## config.mk

```make
export PLATFORM = asap7
export DESIGN_NAME = control_unit_pipe
export DESIGN_NICKNAME = d
export VERILOG_FILES = /design/src/rtl/control_unit_pipe.sv
export SDC_FILE = /design/constraint.sdc
export NUM_CORES = 1
export LEC_CHECK = 0
export ABC_CLOCK_PERIOD_IN_PS = 460
export BUFFER_PORTS_ARGS = -buffer_cell BUFx4_ASAP7_75t_R
export CAP_MARGIN = 15
export CORE_MARGIN = 0.75
export CORE_UTILIZATION = 57
export CORNER = BC
export CTS_CLUSTER_DIAMETER = 10
export CTS_CLUSTER_SIZE = 16
export DETAILED_ROUTE_END_ITERATION = 6
export PLACE_DENSITY = 0.82
export SLEW_MARGIN = 20
export SYNTH_ARGS = -nofsm -noshare
export SYNTH_HDL_FRONTEND = slang
export SYNTH_SLANG_ARGS = --single-unit
```

## constraint.sdc

```tcl
# times in ps, capacitances in fF
create_clock -name clk -period 460 [get_ports clk]
set_clock_uncertainty 5 [all_clocks]
set_input_delay 23 -clock clk [delete_from_list [all_inputs] [get_ports clk]]
set_output_delay 23 -clock clk [all_outputs]
set_load 2 [all_outputs]
```

## src/rtl/control_unit_pipe.sv

```systemverilog
// Instruction decoder: valid/ready in, registered datapath control word out.
// Supports two-word ldl (long immediate), illegal-opcode flagging and a retired counter.
module control_unit_pipe #(
  parameter int DATA_W    = 16,
  parameter int REG_SEL_W = 4,
  parameter int OP_W      = 5,
  parameter int INSTR_W   = 32,
  parameter int CNT_W     = 16
) (
  input  logic                 clk,
  input  logic                 rst,
  input  logic [INSTR_W-1:0]   instr,
  input  logic                 instr_valid,
  output logic                 instr_ready,
  output logic                 ctrl_valid,
  input  logic                 ctrl_ready,
  output logic                 load_en,
  output logic [REG_SEL_W-1:0] dest_sel,
  output logic [REG_SEL_W-1:0] A_sel,
  output logic [REG_SEL_W-1:0] B_sel,
  output logic [3:0]           op_sel,
  output logic [DATA_W-1:0]    const_in,
  output logic                 const_sel,
  output logic [DATA_W-1:0]    data_in,
  output logic                 data_sel,
  output logic                 illegal,
  output logic                 illegal_seen,
  output logic [CNT_W-1:0]     retired
);

  localparam int F1_LSB  = INSTR_W - OP_W - REG_SEL_W;
  localparam int F2_LSB  = F1_LSB - REG_SEL_W;
  localparam int F3_LSB  = F2_LSB - REG_SEL_W;
  localparam int IMM_LSB = F2_LSB - DATA_W;

  typedef enum logic {S_OP, S_IMM} state_t;

  state_t                 state_q, state_d;
  logic                   ctrl_valid_q, ctrl_valid_d;
  logic                   load_en_q, load_en_d;
  logic [REG_SEL_W-1:0]   dest_q, dest_d, a_q, a_d, b_q, b_d, ldl_dest_q, ldl_dest_d;
  logic [3:0]             op_sel_q, op_sel_d;
  logic [DATA_W-1:0]      const_in_q, const_in_d, data_in_q, data_in_d;
  logic                   const_sel_q, const_sel_d, data_sel_q, data_sel_d;
  logic                   illegal_q, illegal_d, illegal_seen_q, illegal_seen_d;
  logic [CNT_W-1:0]       retired_q, retired_d;

  logic [OP_W-1:0]        op;
  logic [REG_SEL_W-1:0]   f1, f2, f3;
  logic [DATA_W-1:0]      imm;
  logic                   accept, issue;

  assign op  = instr[INSTR_W-1 -: OP_W];
  assign f1  = instr[F1_LSB +: REG_SEL_W];
  assign f2  = instr[F2_LSB +: REG_SEL_W];
  assign f3  = instr[F3_LSB +: REG_SEL_W];
  assign imm = instr[IMM_LSB +: DATA_W];

  assign instr_ready = !ctrl_valid_q || ctrl_ready;
  assign accept      = instr_valid && instr_ready;
  assign issue       = ctrl_valid_q && ctrl_ready;

  always_comb begin
    state_d        = state_q;
    ctrl_valid_d   = ctrl_valid_q;
    load_en_d      = load_en_q;
    dest_d         = dest_q;
    a_d            = a_q;
    b_d            = b_q;
    ldl_dest_d     = ldl_dest_q;
    op_sel_d       = op_sel_q;
    const_in_d     = const_in_q;
    const_sel_d    = const_sel_q;
    data_in_d      = data_in_q;
    data_sel_d     = data_sel_q;
    illegal_d      = 1'b0;
    illegal_seen_d = illegal_seen_q;
    retired_d      = retired_q;

    if (issue) begin
      ctrl_valid_d = 1'b0;
      retired_d    = retired_q + CNT_W'(1);
    end

    if (accept) begin
      if (state_q == S_IMM) begin
        ctrl_valid_d = 1'b1;
        load_en_d    = 1'b1;
        dest_d       = ldl_dest_q;
        a_d          = '0;
        b_d          = '0;
        op_sel_d     = 4'b0000;
        const_in_d   = '0;
        const_sel_d  = 1'b0;
        data_in_d    = instr[DATA_W-1:0];
        data_sel_d   = 1'b1;
        state_d      = S_OP;
      end else if (op == OP_W'(16)) begin
        // First ldl word only captures the destination; nothing is issued yet.
        ldl_dest_d = f1;
        state_d    = S_IMM;
      end else begin
        ctrl_valid_d = 1'b1;
        load_en_d    = 1'b1;
        a_d          = f1;
        b_d          = f2;
        dest_d       = f3;
        op_sel_d     = 4'b0000;
        const_in_d   = '0;
        const_sel_d  = 1'b0;
        data_in_d    = '0;
        data_sel_d   = 1'b0;
        case (op)
          OP_W'(0):  load_en_d = 1'b0;
          OP_W'(1):  begin b_d = '0; const_sel_d = 1'b1; op_sel_d = 4'b0101; end
          OP_W'(2):  op_sel_d = 4'b0000;
          OP_W'(3):  op_sel_d = 4'b0001;
          OP_W'(4):  op_sel_d = 4'b0100;
          OP_W'(5):  op_sel_d = 4'b0101;
          OP_W'(6):  op_sel_d = 4'b0110;
          OP_W'(7):  op_sel_d = 4'b0111;
          OP_W'(8), OP_W'(9), OP_W'(10), OP_W'(11), OP_W'(12): begin
            b_d         = '0;
            dest_d      = f2;
            const_sel_d = 1'b1;
            const_in_d  = imm;
            op_sel_d    = (op == OP_W'(8))  ? 4'b0000 :
                          (op == OP_W'(9))  ? 4'b0001 :
                          (op == OP_W'(10)) ? 4'b0100 :
                          (op == OP_W'(11)) ? 4'b0101 : 4'b0110;
          end
          OP_W'(13): begin b_d = f1; op_sel_d = 4'b0101; end
          OP_W'(14): op_sel_d = 4'b1001;
          OP_W'(15): op_sel_d = 4'b1000;
          default: begin
            load_en_d      = 1'b0;
            illegal_d      = 1'b1;
            illegal_seen_d = 1'b1;
          end
        endcase
      end
    end
  end

  always_ff @(posedge clk) begin
    if (rst) begin
      state_q        <= S_OP;
      ctrl_valid_q   <= 1'b0;
      load_en_q      <= 1'b0;
      dest_q         <= '0;
      a_q            <= '0;
      b_q            <= '0;
      ldl_dest_q     <= '0;
      op_sel_q       <= '0;
      const_in_q     <= '0;
      const_sel_q    <= 1'b0;
      data_in_q      <= '0;
      data_sel_q     <= 1'b0;
      illegal_q      <= 1'b0;
      illegal_seen_q <= 1'b0;
      retired_q      <= '0;
    end else begin
      state_q        <= state_d;
      ctrl_valid_q   <= ctrl_valid_d;
      load_en_q      <= load_en_d;
      dest_q         <= dest_d;
      a_q            <= a_d;
      b_q            <= b_d;
      ldl_dest_q     <= ldl_dest_d;
      op_sel_q       <= op_sel_d;
      const_in_q     <= const_in_d;
      const_sel_q    <= const_sel_d;
      data_in_q      <= data_in_d;
      data_sel_q     <= data_sel_d;
      illegal_q      <= illegal_d;
      illegal_seen_q <= illegal_seen_d;
      retired_q      <= retired_d;
    end
  end

  assign ctrl_valid   = ctrl_valid_q;
  assign load_en      = load_en_q;
  assign dest_sel     = dest_q;
  assign A_sel        = a_q;
  assign B_sel        = b_q;
  assign op_sel       = op_sel_q;
  assign const_in     = const_in_q;
  assign const_sel    = const_sel_q;
  assign data_in      = data_in_q;
  assign data_sel     = data_sel_q;
  assign illegal      = illegal_q;
  assign illegal_seen = illegal_seen_q;
  assign retired      = retired_q;

endmodule

```

# Yosys cells after proc, flatten, opt, wreduce, memory -nomap -nowiden
# Cells that the tools add are included.
[totals]
output_inout_bits = 71
reg_bits = 75
in_bits = 36
word_cells = 86
[classes]
bitwise_logic = 4
eq_ne = 17
addsub = 1
reduce_logical = 14
muxes = 35
[ops]
columns = ["operator", "n"]
rows = [
  ["two-way mux 16 bit", 5],
  ["== test 5 x 4 -> 1 bit, second input constant", 8],
  ["two-way mux 4 bit", 9],
  ["one-hot mux 4 bit (8 select lines)", 1],
  ["== test 5 x 3 -> 1 bit, second input constant", 4],
  ["adder 16 x 1 -> 16 bit, second input constant", 1],
  ["OR reduction 16 bit", 1],
  ["two-way mux 1 bit", 15],
  ["OR reduction 15 bit", 1],
  ["== test 5 x 2 -> 1 bit, second input constant", 2],
  ["one-hot mux 4 bit (2 select lines)", 1],
  ["two-way mux 3 bit", 2],
  ["OR reduction 6 bit", 1],
  ["== test 5 x 1 -> 1 bit, second input constant", 1],
  ["== test 5 bit, second input constant", 1],
  ["logical NOT 5 bit", 1],
  ["OR reduction 5 bit", 1],
  ["two-way mux 2 bit", 2],
  ["inverter 1 bit", 4],
  ["AND reduction 4 bit", 1],
  ["OR reduction 4 bit", 1],
  ["AND reduction 3 bit", 1],
  ["OR reduction 3 bit", 1],
  ["logical AND 1 bit", 2],
  ["other kinds (4)", 4],
]

# Longest topological paths before layout
# Gate-level depths: netlist of the first run.
[logic_depth]
word_depth = 8
depth_mapped = 7
mapped_depth_nobuf = 5

# Worst setup path before layout of the first run
# OpenSTA, ideal clock, no wires.
[synth_timing]
path_kind = "reg-to-reg"
startpoint = "reg retired_q[2], in the netlist retired[2]"
endpoint = "reg retired_q[12], in the netlist retired[12]"
path_buffers = 1
setup_time_ps = 15.2
slack_ps = 253.4
path_stages_with_launch = 7
arrival_ps = 186.4
t_required_ps = 439.8
synth_period_minus_slack_ps = 206.6
cell_sequence = "DFFHQNx1 -> OR3x1 -> OR5x1 -> BUFx6f -> OR4x1 -> NAND2x1 -> AND3x2"
[synth_between]
elab_chain_len = 1
[synth_lines]
columns = ["element", "line", "rtl"]
rows = [
  ["start, declared", "46", "logic [CNT_W-1:0] retired_q, retired_d;"],
  ["start signal, assigned", "177", "retired_q <= retired_d;"],
  ["adder 16 x 1 -> 16 bit", "82", "retired_d = retired_q + CNT_W'(1);"],
]
# No other way between the ends.
# A chain may end at the register's enable or synchronous reset.

# Final worst setup path of the first run
[layout_timing]
startpoint = "reg state_q"
endpoint = "reg data_in_q[6], in the netlist data_in[6]"
[layout_between]
elab_chain_len = 2
word_cells_on_any_way = 3
classes_between = "eq/ne: 1; mux: 1; reduce/logical: 1"
[layout_lines]
columns = ["element", "line", "rtl"]
rows = [
  ["start, declared", "38", "state_t state_q, state_d;"],
  ["start signal, assigned", "163", "state_q <= state_d;"],
  ["inequality test 2 bit (no line)", "-", ""],
  ["AND reduction 2 bit (no line)", "-", ""],
  ["end signal, assigned", "173", "data_in_q <= data_in_d;"],
  ["end, declared", "43", "logic [DATA_W-1:0] const_in_q, const_in_d, data_in_q, data_in_d;"],
]
# Several ways; a longest one is shown, not always the timed one.

==> results of run 1 <==
worst paths after layout:
path | cells after the start | slack, ps | end | startpoint
worst max-delay path | 4 | 154 | data_in[6]$_SDFFE_PP0P_ | state_q$_SDFFE_PP0P_
worst min-delay path | 3 | 1 | retired[0]$_SDFFE_PP0P_ | ctrl_ready
worst max register to register | 4 | 154 | data_in[6]$_SDFFE_PP0P_ | state_q$_SDFFE_PP0P_
worst min register to register | 1 | 37 | load_en$_SDFFE_PP0P_ | load_en$_SDFFE_PP0P_
logic make-up (layout without fill, tap and decap cells):
logic type / count (synthesis) / after routing
flops: 75 / 75
xor+xnor: 6 / 6
compound gates: 92 / 92
buf+inv: 109 / 221
simple gates: 105 / 105
area by class of cell:
cell class	instances	area share (%)
clock buffer	15	2.49
inverter	83	5.85
multi-input combinational	203	33.8
sequential	75	35.3
tap	66	3.10
timing repair buffer	123	19.5
timing repair:
item                                   4_1_cts  5_1_grt
setup buffers                                0        0
endpoints found under the hold margin       11        7
hold buffers                                 9        7
cell usage in the layout (no fill, tap or decap), types with 12 or more instances in the layout:
cell type and count:
INVx1 83, AO21x1 15, OA211x2 15, AND2x2 46, BUFx2 26, AO32x1 37, DFFHQNx1 75, BUFx4 106
NAND2x1 15, AND3x1 12
metal layers:
| layer | up-vias | track usage (%) |
|---|---|---|
| M1 | 1511 | - |
| M5 | 0 | 3.36 |
| M6 | 0 | 0 |
| M7 | - | 0 |
| M2 | 1898 | 21.5 |
| M4 | 62 | 4.09 |
| M3 | 258 | 20.9 |
state kept, by name, summed over array words and instances (netlist names):
signal	cells
A_sel	4
B_sel	4
const_in	16
const_sel	1
ctrl_valid	1
data_in	16
data_sel	1
dest_sel	4
illegal	1
illegal_seen	1
ldl_dest_q	4
load_en	1
op_sel	4
retired	16
state_q	1
cells in the mapped netlist:
library cell and n:
BUFx3 1, DFFHQNx1 75, OAI21x1 6, AND2x2 46, OAI22x1 1, OA21x2 4, OA22x2 1, OA211x2 15
OR2x2 5, AND3x2 2, AND5x1 1, NAND2x1 15, AO32x1 37, INVx1 83, AO22x1 5, OR4x1 5
AOI211x1 1, OR5x1 2, NOR2x1 6, AO21x1 15, BUFx6f 3, XNOR2x2 6, AND3x1 12, OR2x6 1
BUFx2 22, AOI21x1 2, AO221x1 4, OR3x1 10, AOI22x1 1
worst register-to-register path: cells and delay by family (launching register included):
family                 cells  stage delay [ps]
AO/OA/AOI/OAI              2              159
AND/OR/NAND/NOR            1               16
buffers and inverters      1               58
flip-flops                 1               60
where the power goes:
group	switching (mW)	internal, mW
registers	0.00245	0.252
clock network	0.0813	0.0735
logic	0.0330	0.0359
==> summary.md, run 1 <==
| Metric | Value |
|---|---|
| Run status | `finished, final reports clean` |
| Final setup TNS | `0 ps` |
| Clk sink count | `between 70 and 80` |
| Hold Path Class | `in -> reg` |
| Final WL | `961 um` |
| Worst slew margin | `around 36%` |
| M4 Routed Length | `between 100 and 150 um` |
| CP Class | `reg -> reg` |
| Share of cells above drive strength 1 | `between 40% and 50%` |
| Die width | `about 11 um` |
| Resize count post-CTS | `0` |
| Clk pin slew, worst setup/hold paths | `approximately 25 ps` |
| Leakage power | `between 40 and 50 nW` |
| MaxCap Viol Count | `0` |
| Final hold vios | `0` |
| CORE AREA | `81.8 um2` |
| Sequential area share after synthesis | `45.0%` |
| CTS H-tree depth | `3` |
| Setup crit end kind | `flip-flop` |
| Footprint of the multi-input gates | `between 20 and 25 um2` |
| Synthesized area | `~49 um2` |
| Fin cells | `565` |
| Post-synthesis adder-cell area fraction | `0%` |
| CP Max Fanout | `46` |
| CP arrival | `338 ps` |
| CP startpoint kind | `flip-flop` |
| PnR Total Power | `~0.48 mW` |
| Sequential Area | `approximately 22 um2` |
| Final core occ | `~76%` |
| Number of global-route vias before repair | `about 3.5k` |
| Synth Net Count | `423` |
| Die footprint | `about 120 um2` |
| Compound-Gate Fraction of Synth Area | `~22%` |
| Fmax | `roughly 3300 MHz` |
| Post-synthesis share of cell area spent on xor and xnor gates | `between 1.5 and 2%` |
| Synth Warn # | `1` |
| # setup viols final | `0` |
| Chip height | `10.7 um` |
| CTS Buf Count | `9` |
| Power Density | `slightly below 8000 nW/um2` |
| Number of port buffers | `~110` |
| Number of synthesized register bits | `75` |
| Detail Route Antenna Nets | `0` |
| Vias/cell | `between 6 and 7` |
| VDD IR-drop max | `about 0.0028 V` |
| Yosys top cell area share | `45.0%` |
| Iter 0 DRT Violations | `76` |
| DRT M2 WL | `334 um` |
| Synth Instances | `slightly below 400` |
| Critical path's top delay family | `compound AO/OA/AOI/OAI gates` |
| Simple logic cell fraction of the synthesized area | `between 15 and 20%` |
| Slew @ Worst Pin | `approximately 200 ps` |
| Yosys cell types | `29` |
| Total GRT Usage | `between 10% and 20%` |
| Area grow syn2layout | `27.6%` |
| Placed cells | `about 530` |
| Clk root buf | `BUFx2` |
| Top sig layer | `M5` |
| # DRC | `0` |
| Slowest Stage Delay on Critical Path | `~120 ps` |
| Buf/Inv on CP | `1` |
| Cell area after layout | `between 60 and 70 um2` |
| Period minus WS final | `306 ps` |
| Pin count of the biggest net entering global routing | `47` |
| First-pass DRT Iterations | `4` |
| Boundary Pins | `107` |
| Synth top area cells | `DFFHQNx1, AO32x1, AND2x2` |
| Post-DR wirelength/cell | `around 1.7 um` |
| HPWL Detailed | `approximately 700 um` |
| FP Rows | `33` |
| Slew Limit Fails | `0` |
| Worst-Skew Late Latency | `45 ps` |
| Largest area contributor in the netlist | `DFFHQNx1` |
| Crit path required time | `492 ps` |
| Routability congestion estimate | `0.548` |
| Largest family of logic cells by synthesized area | `compound AO/OA/AOI/OAI gates` |
| Placed Area | `a little under 60 um2` |
| M3 routed WL | `roughly 470 um` |
| Syn avg cell area | `0.126 um2` |
| Final worst setup slack | `around 150 ps` |
| Routed vias | `3729` |
| Tcrit/Tclk final | `between 60% and 70%` |
| ANT cells | `0` |
| Fill cells | `433` |
| CP max stage cell | `OAI21x1` |
| CTS tree | `built` |
| Post-layout nets | `between 500 and 600` |
| Min Hold Slack | `roughly 1.4 ps` |
| Setup WS pre-CTS | `approximately 160 ps` |
| Global route total overflow | `0` |
| First-pass GRT wire length | `1500 um` |
| RSZ-0062 raised after global routing | `false` |
| Initial Util | `between 50 and 60%` |
| Critical path cell sequence | `INVx1, OAI21x1, AO32x1, AND2x2` |
| Bufs on Longest Clock Path | `2` |
No activity file was read; power rests on OpenSTA's default activity.
==> run 2, diff against run 1 <==
ABC_AREA = 1   (was default)
ABC_CLOCK_PERIOD_IN_PS = 285   (was 460)
CORE_UTILIZATION = 54   (was 57)
PLACE_DENSITY = 0.77   (was 0.82)
clock period = 285 ps   (was 460 ps; I/O delays follow)
==> summary.md, run 2 <==
| Metric | Value |
|---|---|
| Run status | `finished, final reports clean` |
| Fill cells | `542 (+25%)` |
| Post-layout nets | `650 (+22%)` |
| Total GRT Usage | `10.2% (about the same)` |
| Synth Instances | `455 (+18%)` |
| VDD IR-drop max | `0.00548 V (+94%)` |
| Die footprint | `134 um2 (+16%)` |
| CTS tree | `built` |
| Leakage power | `45.8 nW (+13%)` |
| Pin count of the biggest net entering global routing | `34 (-28%)` |
| Net switching power | `0.254 mW (+120%)` |
| Post-synthesis share of cell area spent on xor and xnor gates | `0% (-2.0 points)` |
| CTS Buf Count | `9 (unchanged)` |
| Fin cells | `693 (+23%)` |
| Internal power | `0.722 mW (+100%)` |
| RSZ-0062 raised after global routing | `false` |
| Simple logic cell fraction of the synthesized area | `23.0% (+3.5 points)` |
| Bufs on Longest Clock Path | `2 (unchanged)` |
| Synth Net Count | `491 (+16%)` |
| CTS H-tree depth | `3 (unchanged)` |
| Flop pwr share | `43.7% (-9.5 points)` |
| Synth Warn # | `1 (unchanged)` |
| Clk root buf | `BUFx2` |
| Footprint of the multi-input gates | `26.6 um2 (+27%)` |
| Routed vias | `4142 (+11%)` |
| Most frequent cells in the layout | `BUFx4, INVx1, DFFHQNx1, BUFx2, AND2x2` |
| Initial Util | `54.5% (-4.9 points)` |
| Placed Area | `66.5 um2 (+12%)` |
| Routability congestion estimate | `0.523 (-4.5%)` |
| Detail Route Antenna Nets | `0 (unchanged)` |
| Slew @ Worst Pin | `92.2 ps (-112 ps)` |
| Switch share | `26.0% (+1.6 points)` |
| Chip height | `11.6 um (+7.7%)` |
| CP startpoint kind | `flip-flop` |
| CP Class | `reg -> reg` |
| Count leader, synth | `INVx1` |
| First-pass DRT Iterations | `3 (-1)` |
| Final WL | `1080 um (+12%)` |
| Number of global-route vias before repair | `4221 (+21%)` |
| Die width | `11.6 um (+7.7%)` |
| Resize count post-CTS | `0 (unchanged)` |
| Tcrit/Tclk final | `78.0% (+12 points)` |
| Power Density | `13400 nW/um2 (+74%)` |
| First-pass GRT wire length | `1830 um (+22%)` |
| Final hold vios | `0 (unchanged)` |
| Share of cells above drive strength 1 | `42.5% (-1.2 points)` |
| Setup crit end kind | `flip-flop` |
| CP Max Fanout | `33 (-28%)` |
| Largest family of logic cells by synthesized area | `compound AO/OA/AOI/OAI gates` |
| Number of port buffers | `106 (unchanged)` |
| Sequential area share after synthesis | `40.0% (-5.0 points)` |
| Worst slew margin | `71.2% (+35 points)` |
| Syn avg cell area | `0.120 um2 (-4.3%)` |
| Ys flop type | `DFFHQNx1` |
| Asr flop ratio synth | `0% (unchanged)` |
| ANT cells | `0 (unchanged)` |
| HPWL Detailed | `783 um (+13%)` |
| Period minus WS final | `222 ps (-83.2 ps)` |
| MaxCap Viol Count | `0 (unchanged)` |
| # DRC | `0 (unchanged)` |
| Commonest non-fill, non-tap cell in the layout | `BUFx4` |
| Cell area after layout | `72.9 um2 (+18%)` |
| Final setup TNS | `0 ps (unchanged)` |
| Compound-Gate Fraction of Synth Area | `25.6% (+3.8 points)` |
| Slew Limit Fails | `0 (unchanged)` |
| Fmax | `4500 MHz (+37%)` |
| Largest area contributor in the netlist | `DFFHQNx1` |
| Global route total overflow | `0 (unchanged)` |
| Synth top area cells | `DFFHQNx1, AOI21x1, INVx1` |
| Vias/cell | `5.98 (-9.4%)` |
| Post-synthesis adder-cell area fraction | `0% (unchanged)` |
| Boundary Pins | `107 (unchanged)` |
| FP Rows | `37 (+12%)` |
| Yosys top cell area share | `40.0% (-5.0 points)` |
| Worst-Skew Late Latency | `47 ps (+2 ps)` |
| Clk pin slew, worst setup/hold paths | `30 ps (+5 ps)` |
| Placed cells | `622 (+16%)` |
| Combinational power share | `19.3% (+4.9 points)` |
| Clk sink count | `75 (unchanged)` |
| Clock power share | `37.1% (+4.7 points)` |
| Final worst setup slack | `62.6 ps (-91.8 ps)` |
| Sequential Area | `21.9 um2 (unchanged)` |
| Post-DR wirelength/cell | `1.56 um (-8.5%)` |
| Post-synth top cells | `INVx1, DFFHQNx1, AND2x2` |
| Hold Path Class | `in -> reg` |
| # setup viols final | `0 (unchanged)` |
| Iter 0 DRT Violations | `109 (+43%)` |
| Crit path required time | `318 ps (-175 ps)` |
| Area grow syn2layout | `33.2%` |
| Setup WS pre-CTS | `64.7 ps (-92.7 ps)` |
| Number of synthesized register bits | `75 (unchanged)` |
| CORE AREA | `100 um2 (+23%)` |
| CP arrival | `255 ps (-83 ps)` |
| Synthesized area | `54.7 um2 (+13%)` |
| Yosys cell types | `28 (-3.4%)` |
[run 2: through the flow]
stage               util [%]  total power [mW]  hold WS [ps]
floorplan                  -             0.555          10.8
global placement        66.3             0.610          30.9
detailed placement      66.3             0.612          31.3
CTS                     72.3             0.978         0.472
global route            72.7              1.00         0.236
finish                  72.7             0.976          2.48
[run 2: worst max-delay path, cell delays in order, from the launching register on]
cell and delay, ps:
DFFHQNx1 51, NOR2x2 14, INVx4 7, NAND2x2 15, AOI21x1 15, INVx3 34, BUFx3 33, OAI21x1 10
AOI21x1 11
[run 2: kinds of logic (layout without fill, tap and decap cells)]
family / count (synthesis) / in the layout
flip-flops: 75 / 75
AND/OR/NAND/NOR: 133 / 133
AO/OA/AOI/OAI: 130 / 130
buffers and inverters: 117 / 281
[run 2: power groups by stage]
stage	combinational, mW	clock, mW	sequential (mW)
after CTS	0.187	0.365	0.426
after floorplan	0.115	0	0.440
after global routing	0.196	0.378	0.428
after global placement	0.168	0	0.442
final	0.188	0.362	0.426
after detailed placement	0.170	0	0.442
[run 2: layout make-up]
class / count / share of cell area (%)
clock buffer: 14 / 3.06
tap: 74 / 2.96
inverter: 95 / 5.82
timing repair buffer: 170 / 21.5
clock inverter: 2 / 0.240
multi-input combinational: 263 / 36.4
sequential: 75 / 30.0
[run 2: final timing paths]
kind                            startpoint  slack [ps]  cells after the start                   endpoint
hold / removal                    instr[9]           2                      5   const_in[6]$_SDFFE_PP0P_
hold reg to reg   const_in[3]$_SDFFE_PP0P_          32                      1   const_in[3]$_SDFFE_PP0P_
setup / recovery     ctrl_valid$_SDFF_PP0_          63                      8  const_in[14]$_SDFFE_PP0P_
setup reg to reg     ctrl_valid$_SDFF_PP0_          63                      8  const_in[14]$_SDFFE_PP0P_
[run 2: metal layers]
layer	routed length (um)	track usage (%)	vias up
M2	433	22.5	2140
M4	73	2.62	67
M1	-	-	1752
M3	527	21.1	183
M6	0	0	0
M5	44	3.67	0
M7	0	0	-
[run 2: what timing repair did]
action,in CTS,in global routing
hold buffers,50,5
setup buffers,0,0
endpoints found under the hold margin,45,5
